`config.mk`:
```
export PLATFORM = ihp-sg13g2
export DESIGN_NAME = regfile_write_arbiter
export DESIGN_NICKNAME = d
export VERILOG_FILES = /design/src/rtl/regfile_write_arbiter.sv
export SDC_FILE = /design/constraint.sdc
export NUM_CORES = 1
export LEC_CHECK = 0
export BUFFER_PORTS_ARGS = -buffer_cell sg13g2_buf_2
export CAP_MARGIN = 20
export CORE_MARGIN = 30
export CORE_UTILIZATION = 48
export CTS_CLUSTER_DIAMETER = 60
export DETAILED_ROUTE_END_ITERATION = 7
export GPL_TIMING_DRIVEN = 0
export PLACE_DENSITY_LB_ADDON = 0.25
export SLEW_MARGIN = 15
export SYNTH_ARGS = -nofsm -noshare
export SYNTH_HDL_FRONTEND = slang
export SYNTH_SLANG_ARGS = --single-unit
export TNS_END_PERCENT = 50
```
`constraint.sdc`:
```
create_clock -name clock -period 0.9 [get_ports clock]
set_input_delay 0.18 -clock clock [delete_from_list [all_inputs] [get_ports clock]]
set_output_delay 0.18 -clock clock [all_outputs]
set_load 0.1 [all_outputs]
```
`src/rtl/regfile_write_arbiter.sv`:
```
// Round-robin arbiter sharing the register file write port between the ALU and load writeback.
// Defining REGARB_CLEAR_EN adds a sequencer that writes zero to every register.
module regfile_write_arbiter #(
   parameter int unsigned width     = 16,
   parameter int unsigned addr_bits = 3
) (
   input  logic                 clock,
   input  logic                 reset,
   input  logic                 req0_valid,
   output logic                 req0_ready,
   input  logic [addr_bits-1:0] req0_addr,
   input  logic [width-1:0]     req0_data,
   input  logic                 req1_valid,
   output logic                 req1_ready,
   input  logic [addr_bits-1:0] req1_addr,
   input  logic [width-1:0]     req1_data,
   input  logic                 clear_start,
   output logic                 clear_busy,
   output logic                 clear_done,
   output logic                 wr_en,
   output logic [addr_bits-1:0] wr_addr,
   output logic [width-1:0]     wr_data
);

   // Index of the requester granted most recently; 1 after reset so requester 0 wins first.
   logic last_grant;
   logic arb_en;

`ifdef REGARB_CLEAR_EN
   typedef enum logic {StIdle, StClear} state_t;

   localparam logic [addr_bits-1:0] CntOne = 1;

   state_t               state;
   logic [addr_bits-1:0] counter;
   // Set once the last address has been written; the following cycle exits the sequence.
   logic                 clear_wrap;

   assign arb_en = (state == StIdle) && !clear_start;
`else
   logic unused_clear_start;

   assign unused_clear_start = clear_start;
   assign arb_en             = 1'b1;
   assign clear_busy         = 1'b0;
   assign clear_done         = 1'b0;
`endif

   always_comb begin
      req0_ready = arb_en && req0_valid && (!req1_valid || last_grant);
      req1_ready = arb_en && req1_valid && (!req0_valid || !last_grant);
   end

   always_ff @(posedge clock or posedge reset) begin
      if (reset) begin
         wr_en      <= 1'b0;
         wr_addr    <= '0;
         wr_data    <= '0;
         last_grant <= 1'b1;
`ifdef REGARB_CLEAR_EN
         state      <= StIdle;
         counter    <= '0;
         clear_wrap <= 1'b0;
         clear_busy <= 1'b0;
         clear_done <= 1'b0;
`endif
      end else begin
         wr_en <= 1'b0;
         if (req0_ready) begin
            wr_en      <= 1'b1;
            wr_addr    <= req0_addr;
            wr_data    <= req0_data;
            last_grant <= 1'b0;
         end else if (req1_ready) begin
            wr_en      <= 1'b1;
            wr_addr    <= req1_addr;
            wr_data    <= req1_data;
            last_grant <= 1'b1;
         end
`ifdef REGARB_CLEAR_EN
         clear_done <= 1'b0;
         unique case (state)
            StIdle: begin
               if (clear_start) begin
                  state      <= StClear;
                  counter    <= '0;
                  clear_wrap <= 1'b0;
               end
            end
            StClear: begin
               if (clear_wrap) begin
                  state      <= StIdle;
                  clear_wrap <= 1'b0;
                  clear_busy <= 1'b0;
                  clear_done <= 1'b1;
               end else begin
                  wr_en      <= 1'b1;
                  wr_addr    <= counter;
                  wr_data    <= '0;
                  clear_busy <= 1'b1;
                  counter    <= counter + CntOne;
                  if (counter == '1) clear_wrap <= 1'b1;
               end
            end
            default: state <= StIdle;
         endcase
`endif
      end
   end

endmodule

```
==> results of run 1 <==
-- registers in the layout, indices dropped and copies added, names as in the netlist --
| name | cells |
|---|---|
| wr_addr | 3 |
| wr_en | 1 |
| last_grant | 1 |
| wr_data | 16 |
-- power groups by stage --
stage          Clock [mW]  Combinational (mW)  Sequential (mW)
2_1_floorplan           0               0.296             1.83
3_3_place_gp            0               0.905             1.43
3_5_place_dp            0               0.946             1.43
4_1_cts             0.456                1.04             1.42
5_1_grt             0.494                1.07             1.43
6_report            0.441                1.03             1.42
-- placed cells by master, fill, tap and decap left out --
cell type,instances
buf_2,69
inv_1,24
a21oi_1,20
dfrbpq_1,20
mux2_1,19
nand3b_1,19
o21ai_1,19
buf_1,15
buf_4,6
buf_16,5
buf_8,3
tielo,2
or2_1,1
a21oi_2,1
nand2b_1,1
and2_2,1
nor2_1,1
dfrbpq_2,1
-- critical path, delay by kind of cell --
kind,cells,cell delay (ns)
and+or+nand+nor,2,0.18
buffers and inverters,4,0.40
-- Yosys cell counts --
master	count	area share, %
a21oi_1	21	8.1
dfrbpq_1	21	44
inv_1	21	4.8
mux2_1	19	15
nand3b_1	19	10
o21ai_1	19	7.3
buf_2	5	1.9
buf_1	4	1.2
buf_16	3	5.8
and2_1	1	0.38
buf_4	1	0.62
nand2b_1	1	0.38
nor2_1	1	0.31
or2_1	1	0.38
tielo	1	0.31
-- cell type report --
class | count | area share (%)
tie | 2 | 0.442
multi-input combinational | 82 | 30.1
buffer | 13 | 7.84
inverter | 21 | 3.48
timing repair buffer | 80 | 24.0
clock buffer | 5 | 2.21
clock inverter | 3 | 0.497
sequential | 21 | 31.4
-- metrics by stage --
stage | utilization, % | area (sq um) | worst slack, ns | hold WS (ns) | TNS, ns
6_report | 69.4 | 3290 | -0.0554 | 0.147 | -0.0773
5_1_grt | 69.4 | 3290 | -0.0925 | 0.136 | -0.192
4_1_cts | 69.8 | 3310 | -0.112 | 0.136 | -0.143
3_5_place_dp | 63.9 | 3020 | -0.206 | 0.349 | -2.34
3_3_place_gp | 61.9 | 2930 | -0.112 | 0.343 | -1.52
2_1_floorplan | - | 2370 | 0.0359 | 0.279 | 0
-- cells by family after synthesis --
family                 Yosys count  synth area share, %
buffers and inverters           34                 14.4
AO/OA/AOI/OAI                   40                 15.4
multiplexers                    19                 14.6
AND/OR/NAND/NOR                 23                 11.7
other                            1                0.308
flip-flops                      21                 43.6
-- timing repair --
| item | 4_1_cts | 5_1_grt |
|---|---|---|
| endpoints found under the hold margin | 0 | 0 |
| setup endpoints to repair | 4 | 17 |
| setup buffers | 5 | 1 |
| resized for setup | 18 | 5 |
-- metal layers --
metal / global-route usage, % / part of all wire (%) / up-vias
Metal5: 0 / 0 / -
Metal4: 0.476 / 2.9 / 0
Metal1: - / - / 660
Metal3: 9.71 / 47 / 37
Metal2: 13.0 / 50 / 601
-- worst paths after layout --
path | start | end | slack [ns] | cells after the start
max | req0_valid | req1_ready | -0.06 | 6
min | req0_data[14] | wr_data[14] | 0.15 | 3
max reg2reg | last_grant | wr_data[3] | 0.05 | 6
min reg2reg | wr_data[7] | wr_data[7] | 0.44 | 3
max in group asynchronous | reset | wr_addr[1] | 0.18 | 4
min in group asynchronous | reset | wr_data[9] | 0.40 | 3
==> key figures, run 1 <==
Worst setup path
  – Crit path top cell by count: buf_2
  – Worst EP required: about 0.7 ns
  – Worst Path Arrival: about 0.78 ns
  – Setup crit start kind: input port
  – CP max stage delay: 0.13 ns
  – Critical-path cell list: buf_2 -> buf_2 -> buf_2 -> nand2b_1 -> and2_2 -> buf_16
  – CP max stage cell: buf_2
  – Worst Setup End Kind: output port
  – CP max FO: 8
  – Worst setup path class: in2out

Global route
  – First-pass GRT wire length: just over 10000 microns
  – GR Overflow Total: 0
  – Overall routing resource usage: between 5 and 6%
  – Initial antenna violation count: 0
  – Largest net degree at the start of global routing: 9
  – Vias in the first global route: approximately 1400

STA
  – Max-fanout violation count: 0
  – Final min period: approximately 0.96 ns
  – Final Cycle Share: 106%
  – Pins Over Slew Limit: 0
  – PnR worst setup slack: -0.0554 ns
  – Worst slew margin relative to its limit: 89.9%
  – RSZ-0062 raised after global routing: true
  – Least-Margin Pin Slew: ~0.25 ns
  – Fmax: ~1000 MHz
  – Setup-failing EPs final: 2
  – Clock Skew: about 0.0045 ns
  – Hold Fails Final Rpt: 0

Detailed routing
  – Total number of vias: roughly 1300
  – Iteration-0 DRC Markers: 98
  – DR WL/cell: 31.4 microns
  – Routed Antenna Nets: 0
  – DR WL Metal4: approximately 210 microns
  – Via density: 5.72
  – DRC violations left: 0
  – Drt total wl: slightly above 7000 microns
  – Metal2 WL: 3570 microns
  – Metal3 routed WL: 3360 microns
  – First drt pass iteration count: 4

Power and ir drop
  – Sequential share of power: between 40 and 50%
  – Sw Share: approximately 33%
  – Total power: between 2 and 3 mW
  – Pint: 1.93 mW
  – Logic pwr share: ~36%
  – Worst IR Drop VDD: around 27 mV
  – Pwr dens: around 880 nW/um^2
  – Clock Power Share: between 10% and 20%
  – Net switching power: 955 uW
  – Pleak: about 120 nW

Clock network
  – Clock tree buffer depth: 2
  – TritonCTS clock tree: done
  – Total CTS buffers: 5
  – Clk Latency, worst-skew pair: about 0.19 ns
  – Hold-fix buffers, CTS: 0
  – Root Buffer: buf_4
  – H-tree depth: 2
  – CTS clock-pin slew for the worst setup and hold paths: about 0.050 ns
  – CTS sink count: 21

Floorplanning
  – Top Ports: 67
  – Die ar.: ~17000 sq um
  – Initial Util: approximately half
  – Die Y: around 130 microns
  – Die Wd: 130 microns
  – TAP cells: 0
  – Row Count: 18
  – Core ar.: ~4700 sq um

Finish
  – Register Area: between 1000 and 1500 sq um
  – Synth-to-Final Area Change: 39.3%
  – Layout fillers: between 200 and 250
  – Non-Filler Instances: 227
  – Share of post-route cells with drive strength above 1: between 30 and 40%
  – Footprint of the multi-input gates: a little under 1000 sq um
  – Fin nets: 269
  – Antenna diode count: 0

Yosys
  – Post-synthesis sequential area ratio: a little over two fifths
  – Warnings from Yosys: 1
  – Post-Syn Area: 2360 sq um
  – Post-synth cell types: 15
  – Mean Syn Cell Area: ~17 sq um
  – Cells after Synth: between 100 and 150
  – Seq cells post-synth: 21

Placed design
  – Number of port buffers: 62
  – Placed insts: roughly 210
  – Gpl congestion: 0.572
  – Post-detail-place hpwl: 5800 microns

Run status
  – Outcome: complete, but fails checks
  – Failing checks: negative setup slack

Worst hold path
  – Hold Crit Class: in2reg

Job
  – Max Cap Violations: 0
Note: power is estimated with default switching activity, not from simulation.
==> run 2: changes to the inputs <==
RECOVER_POWER = 50   (was default)
==> key figures, run 2 (synthesized netlist as in run 1, its figures left out) <==
STA
  – Pins Over Slew Limit: 0 (unchanged)
  – Final Cycle Share: 106% (about the same)
  – PnR worst setup slack: -0.0551 ns (+0.000300 ns)
  – Clock Skew: 0.00469 ns (+0.000200 ns)
  – Setup Total Neg Slack: -0.0776 ns (-0.000306 ns)
  – Hold_ws: 0.147 ns (+0.000522 ns)
  – Setup-failing EPs final: 2 (unchanged)
  – RSZ-0062 raised after global routing: true
  – Least-Margin Pin Slew: 0.254 ns (+0.000154 ns)
  – Max-fanout violation count: 0 (unchanged)
  – Fmax: 1050 MHz (about the same)
  – Worst slew margin relative to its limit: 89.9% (about the same)
  – Hold Fails Final Rpt: 0 (unchanged)
  – Final min period: 0.955 ns (-0.000300 ns)

Finish
  – Register with the most flip-flops: wr_data
  – Final instance area: 3280 sq um (-0.11%)
  – Layout Utilization: 69.3% (-0.077 points)
  – Commonest non-fill, non-tap cell in the layout: buf_2
  – Antenna diode count: 0 (unchanged)
  – Commonest cells after routing, fill and taps aside: 67 x buf_2, 24 x inv_1, 20 x a21oi_1, 20 x dfrbpq_1
  – Synth-to-Final Area Change: 39.2%
  – Max FFs per register: 16 (unchanged)
  – Fin nets: 269 (unchanged)
  – Top Registers: wr_data x16, wr_addr x3
  – Non-Filler Instances: 227 (unchanged)
  – Share of post-route cells with drive strength above 1: 37.0% (-0.88 points)

Detailed routing
  – DR WL/cell: 31.4 microns (-0.17%)
  – DRC violations left: 0 (unchanged)
  – Via density: 5.78 (+1.0%)
  – First drt pass iteration count: 4 (unchanged)
  – Iteration-0 DRC Markers: 98 (unchanged)
  – Routed Antenna Nets: 0 (unchanged)
  – Total number of vias: 1311 (+1.0%)
  – Drt total wl: 7120 microns (-0.17%)

Global route
  – Top Usage Layer GRT: Metal2
  – Grt Metal2 use: 13.0% (unchanged)
  – Overall routing resource usage: 5.71% (unchanged)
  – GR Overflow Total: 0 (unchanged)
  – Vias in the first global route: 1418 (unchanged)
  – First-pass GRT wire length: 10300 microns (unchanged)
  – Largest net degree at the start of global routing: 9 (unchanged)
  – Initial antenna violation count: 0 (unchanged)
  – Metal3 usage: 9.71% (unchanged)
  – Metal4 Track Usage GR: 0.476% (unchanged)

Clock network
  – CTS sink count: 21 (unchanged)
  – H-tree depth: 2 (unchanged)
  – TritonCTS clock tree: done
  – Root Buffer: buf_4
  – CTS clock-pin slew for the worst setup and hold paths: 0.05 ns (about the same)
  – Clk Latency, worst-skew pair: 0.19 ns (about the same)
  – Clock tree buffer depth: 2 (unchanged)
  – Total CTS buffers: 5 (unchanged)
  – Hold-fix buffers, CTS: 0 (unchanged)

Floorplanning
  – Initial Util: 49.8% (unchanged)
  – Die Y: 130 microns (unchanged)
  – TAP cells: 0 (unchanged)
  – Die ar.: 16900 sq um (unchanged)
  – Die Wd: 130 microns (unchanged)
  – Row Count: 18 (unchanged)
  – Top Ports: 67 (unchanged)
  – Core ar.: 4740 sq um (unchanged)

Worst setup path
  – Setup crit start kind: input port
  – Crit path top cell by count: buf_2
  – Worst setup path class: in2out
  – Worst Path Arrival: 0.78 ns (about the same)
  – Critical-path cell list: buf_2 -> buf_2 -> buf_2 -> nand2b_1 -> and2_2 -> buf_16
  – CP max stage cell: buf_2
  – Worst Setup End Kind: output port
  – Crit path buf inv count: 4 (unchanged)
  – Top delay family on crit path: buffers and inverters
  – CP max stage delay: 0.13 ns (about the same)
  – CP max FO: 8 (unchanged)
  – Worst EP required: 0.72 ns (about the same)

Run status
  – Outcome: complete, but fails checks
  – Failing checks: negative setup slack

Power and ir drop
  – Net switching power: 954 uW (about the same)
  – Worst IR Drop VDD: 26.5 mV (-0.32%)
  – Pwr dens: 879 nW/um^2 (about the same)
  – Logic pwr share: 35.5% (about the same)
  – Sequential share of power: 49.3% (about the same)
  – Sw Share: 33.1% (about the same)
  – Total power: 2.88 mW (-0.12%)
  – Pleak: 116 nW (-0.12%)
  – Pint: 1.93 mW (-0.15%)
  – Clock Power Share: 15.2% (about the same)

Placed design
  – Placed Area: 3020 sq um (unchanged)
  – Placed insts: 214 (unchanged)
  – Gpl congestion: 0.572 (unchanged)
  – Post-detail-place hpwl: 5800 microns (unchanged)
  – Number of port buffers: 62 (unchanged)
  – Worst slack, placed: -0.206 ns (unchanged)

Worst hold path
  – Hold Crit Class: in2reg

Job
  – Max Cap Violations: 0 (unchanged)
-- run 2: changes by cell type in the layout (fill, tap and decap cells not counted) --
| cell | delta |
|---|---|
| buf_1 | +2 |
| buf_2 | -2 |
-- run 2: area by class of cell --
cell class	instances	area, sq um
fill	241	1450
sequential	21	1030
multi-input combinational	82	991
timing repair buffer	80	787
buffer	13	256
inverter	21	114
clock buffer	5	72.6
clock inverter	3	16.3
tie	2	14.5
-- run 2: worst paths after layout --
kind,start,cells past startpoint,slack [ns],end
max in group asynchronous,reset,4,0.19,wr_addr[1]
min in group asynchronous,reset,3,0.40,wr_data[9]
setup / recovery,req0_valid,6,-0.06,req1_ready
hold / removal,req0_data[14],3,0.15,wr_data[14]
hold reg to reg,wr_data[7],3,0.44,wr_data[7]
setup reg to reg,last_grant,6,0,wr_data[3]
-- run 2: power by group through the flow --
stage / logic, mW / registers, mW / clock network, mW
after floorplan: 0.296 / 1.83 / 0
after global placement: 0.905 / 1.43 / 0
after detailed placement: 0.946 / 1.43 / 0
after CTS: 1.04 / 1.42 / 0.456
after global routing: 1.07 / 1.43 / 0.494
final: 1.02 / 1.42 / 0.440
-- run 2: worst register-to-register path: stages (launching register included) --
cell and delay (ns):
dfrbpq_2 0.21, buf_1 0.09, buf_1 0.14, buf_8 0.11
nand3b_1 0.10, o21ai_1 0.07, a21oi_1 0.06
-- run 2: metal layers --
| metal | up-vias | share of wire [%] | wire [microns] |
|---|---|---|---|
| Metal4 | 0 | 2.4 | 169 |
| Metal2 | 618 | 50 | 3590 |
| Metal5 | - | 0 | 0 |
| Metal3 | 32 | 47 | 3360 |
| Metal1 | 661 | - | - |
-- run 2: what timing repair did --
item	4_1_cts	5_1_grt
setup endpoints to repair	4	17
gates resized for setup	18	5
setup buffers	5	1
==> run 3: changes to the inputs <==
CORE_UTILIZATION = 52   (was 48)
CTS_CLUSTER_DIAMETER = 40   (was 60)
SLEW_MARGIN = default   (was 15)
clock period = 1.1 ns   (was 0.9 ns; I/O delays follow)
==> key figures, run 3 (synthesized netlist as in run 1, its figures left out) <==
Run status
  – Outcome: completed

Placed design
  – Number of port buffers: 62 (unchanged)
  – Post-detail-place hpwl: 5460 microns (-5.9%)
  – Gpl congestion: 0.524 (-8.4%)

Power and ir drop
  – Net switching power: 759 uW (-20%)
  – Pwr dens: 701 nW/um^2 (-20%)
  – Sw Share: 33.8% (+0.70 points)
  – Pint: 1.49 mW (-23%)
  – Clock Power Share: 12.1% (-3.1 points)
  – Logic pwr share: 36.3% (+0.8 points)
  – Total power: 2.25 mW (-22%)
  – Sequential share of power: 51.6% (+2.3 points)
  – Worst IR Drop VDD: 4.75 mV (-82%)
  – Pleak: 92.9 nW (-20%)

STA
  – Worst slew margin relative to its limit: 89.3% (-0.57 points)
  – Final min period: ~1.1 ns
  – Least-Margin Pin Slew: 0.269 ns (+0.0142 ns)
  – Fmax: a little over 900 MHz
  – Setup Total Neg Slack: 0 ns (+0.0776 ns)
  – RSZ-0062 raised after global routing: true
  – Clock Skew: 0.00457 ns (-0.000128 ns)
  – Setup-failing EPs final: 0 (-2)
  – Final Cycle Share: a little over nine tenths
  – Max-fanout violation count: 0 (unchanged)
  – Pins Over Slew Limit: 0 (unchanged)
  – Hold Fails Final Rpt: 0 (unchanged)

Floorplanning
  – Initial Util: 55.0% (+5.2 points)
  – TAP cells: 0 (unchanged)
  – Top Ports: 67 (unchanged)
  – Row Count: 17 (-1)
  – Die Y: 127 microns (-2.1%)
  – Die Wd: 127 microns (-2.1%)
  – Core ar.: 4290 sq um (-9.5%)
  – Die ar.: 16200 sq um (-4.2%)

Clock network
  – TritonCTS clock tree: done
  – Total CTS buffers: 5 (unchanged)
  – Clk Latency, worst-skew pair: 0.20 ns (about the same)
  – H-tree depth: 2 (unchanged)
  – Root Buffer: buf_2
  – CTS sink count: 21 (unchanged)
  – Clock tree buffer depth: 2 (unchanged)
  – CTS clock-pin slew for the worst setup and hold paths: 0.07 ns (+0.02 ns)
  – Hold-fix buffers, CTS: 0 (unchanged)

Detailed routing
  – Iteration-0 DRC Markers: 84 (-14%)
  – Via density: 5.64 (-2.3%)
  – DRC violations left: 0 (unchanged)
  – Total number of vias: 1270 (-3.1%)
  – Routed Antenna Nets: 0 (unchanged)
  – First drt pass iteration count: 4 (unchanged)
  – DR WL/cell: 29.5 microns (-5.9%)
  – Drt total wl: 6640 microns (-6.7%)

Finish
  – Register with the most flip-flops: wr_data
  – Synth-to-Final Area Change: 35.8%
  – Max FFs per register: 16 (unchanged)
  – Layout fillers: 200 (-17%)
  – Commonest cells after routing, fill and taps aside: 70 x buf_2, 24 x inv_1, 20 x a21oi_1, 20 x dfrbpq_1
  – Commonest non-fill, non-tap cell in the layout: buf_2
  – Top Registers: wr_data x16, wr_addr x3
  – Fin nets: 267 (-0.74%)
  – Share of post-route cells with drive strength above 1: 36.0% (-1.0 points)
  – Antenna diode count: 0 (unchanged)
  – Register Area: 1030 sq um (unchanged)
  – Footprint of the multi-input gates: 989 sq um (-0.18%)

Worst setup path
  – Worst setup path class: reg2out
  – Worst Setup End Kind: output port
  – CP max FO: 8 (unchanged)
  – Worst EP required: 0.88 ns (+0.16 ns)
  – Setup crit start kind: register
  – Worst Path Arrival: 0.85 ns (+0.07 ns)

Global route
  – Overall routing resource usage: 5.49% (-0.22 points)
  – Initial antenna violation count: 0 (unchanged)
  – GR Overflow Total: 0 (unchanged)
  – Vias in the first global route: 1299 (-8.4%)
  – Largest net degree at the start of global routing: 9 (unchanged)
  – First-pass GRT wire length: 9420 microns (-8.9%)

Worst hold path
  – Hold Crit Class: in2reg

Job
  – Max Cap Violations: 0 (unchanged)
run 3: cell types whose count changed in the layout (fill, tap and decap cells not counted), sizes merged:
cell,before,now
buf,98,96
run 3: repair_timing:
action | 4_1_cts | 5_1_grt
setup buffers | 1 | 1
resized for setup | 11 | 3
pin swaps | 0 | 1
setup endpoints to repair | 2 | 2
run 3: final timing paths:
path / start / to / slack, ns / depth (start not counted)
worst max-delay path: last_grant / req1_ready / 0.03 / 5
worst min-delay path: req0_data[11] / wr_data[11] / 0.17 / 3
worst max register to register: last_grant / wr_data[3] / 0.18 / 5
worst min register to register: last_grant / last_grant / 0.40 / 2
max in group asynchronous: reset / wr_data[4] / 0.44 / 4
min in group asynchronous: reset / wr_data[8] / 0.33 / 3
run 3: power groups by stage:
stage | combinational [mW] | sequential, mW | clock (mW)
floorplan | 0.242 | 1.49 | 0
global placement | 0.740 | 1.17 | 0
detailed placement | 0.768 | 1.17 | 0
CTS | 0.795 | 1.16 | 0.277
global route | 0.852 | 1.16 | 0.301
finish | 0.815 | 1.16 | 0.272
run 3: area by class of cell:
cell class / count / share of cell area (%)
timing repair buffer: 78 / 23.5
tie: 2 / 0.453
inverter: 21 / 3.57
clock buffer: 5 / 1.42
buffer: 13 / 7.53
multi-input combinational: 82 / 30.9
sequential: 21 / 32.2
clock inverter: 3 / 0.510
run 3: worst max-delay path, cell delays in order (launching register included):
cell and delay [ns]:
dfrbpq_2 0.23, buf_8 0.09, buf_16 0.07, nand2b_1 0.06
and2_1 0.10, buf_8 0.11
run 3: through the flow:
stage	setup WS, ns	utilization [%]	area [sq um]	instances	hold WS (ns)
4_1_cts	0.00221	73.6	3160	224	0.170
3_3_place_gp	0.0544	68.3	2930	201	0.384
5_1_grt	-0.0320	74.7	3200	225	0.154
3_5_place_dp	-0.119	70.7	3030	215	0.387
6_report	0.0283	74.7	3200	225	0.174
2_1_floorplan	0.0830	-	2370	139	0.319
run 3: layer usage:
metal / routed length, microns / GRT usage, % / vias up
Metal1: - / - / 650
Metal4: 180 / 0.0286 / 0
Metal2: 3930 / 15.4 / 571
Metal5: 0 / 0 / -
Metal3: 2530 / 7.44 / 49
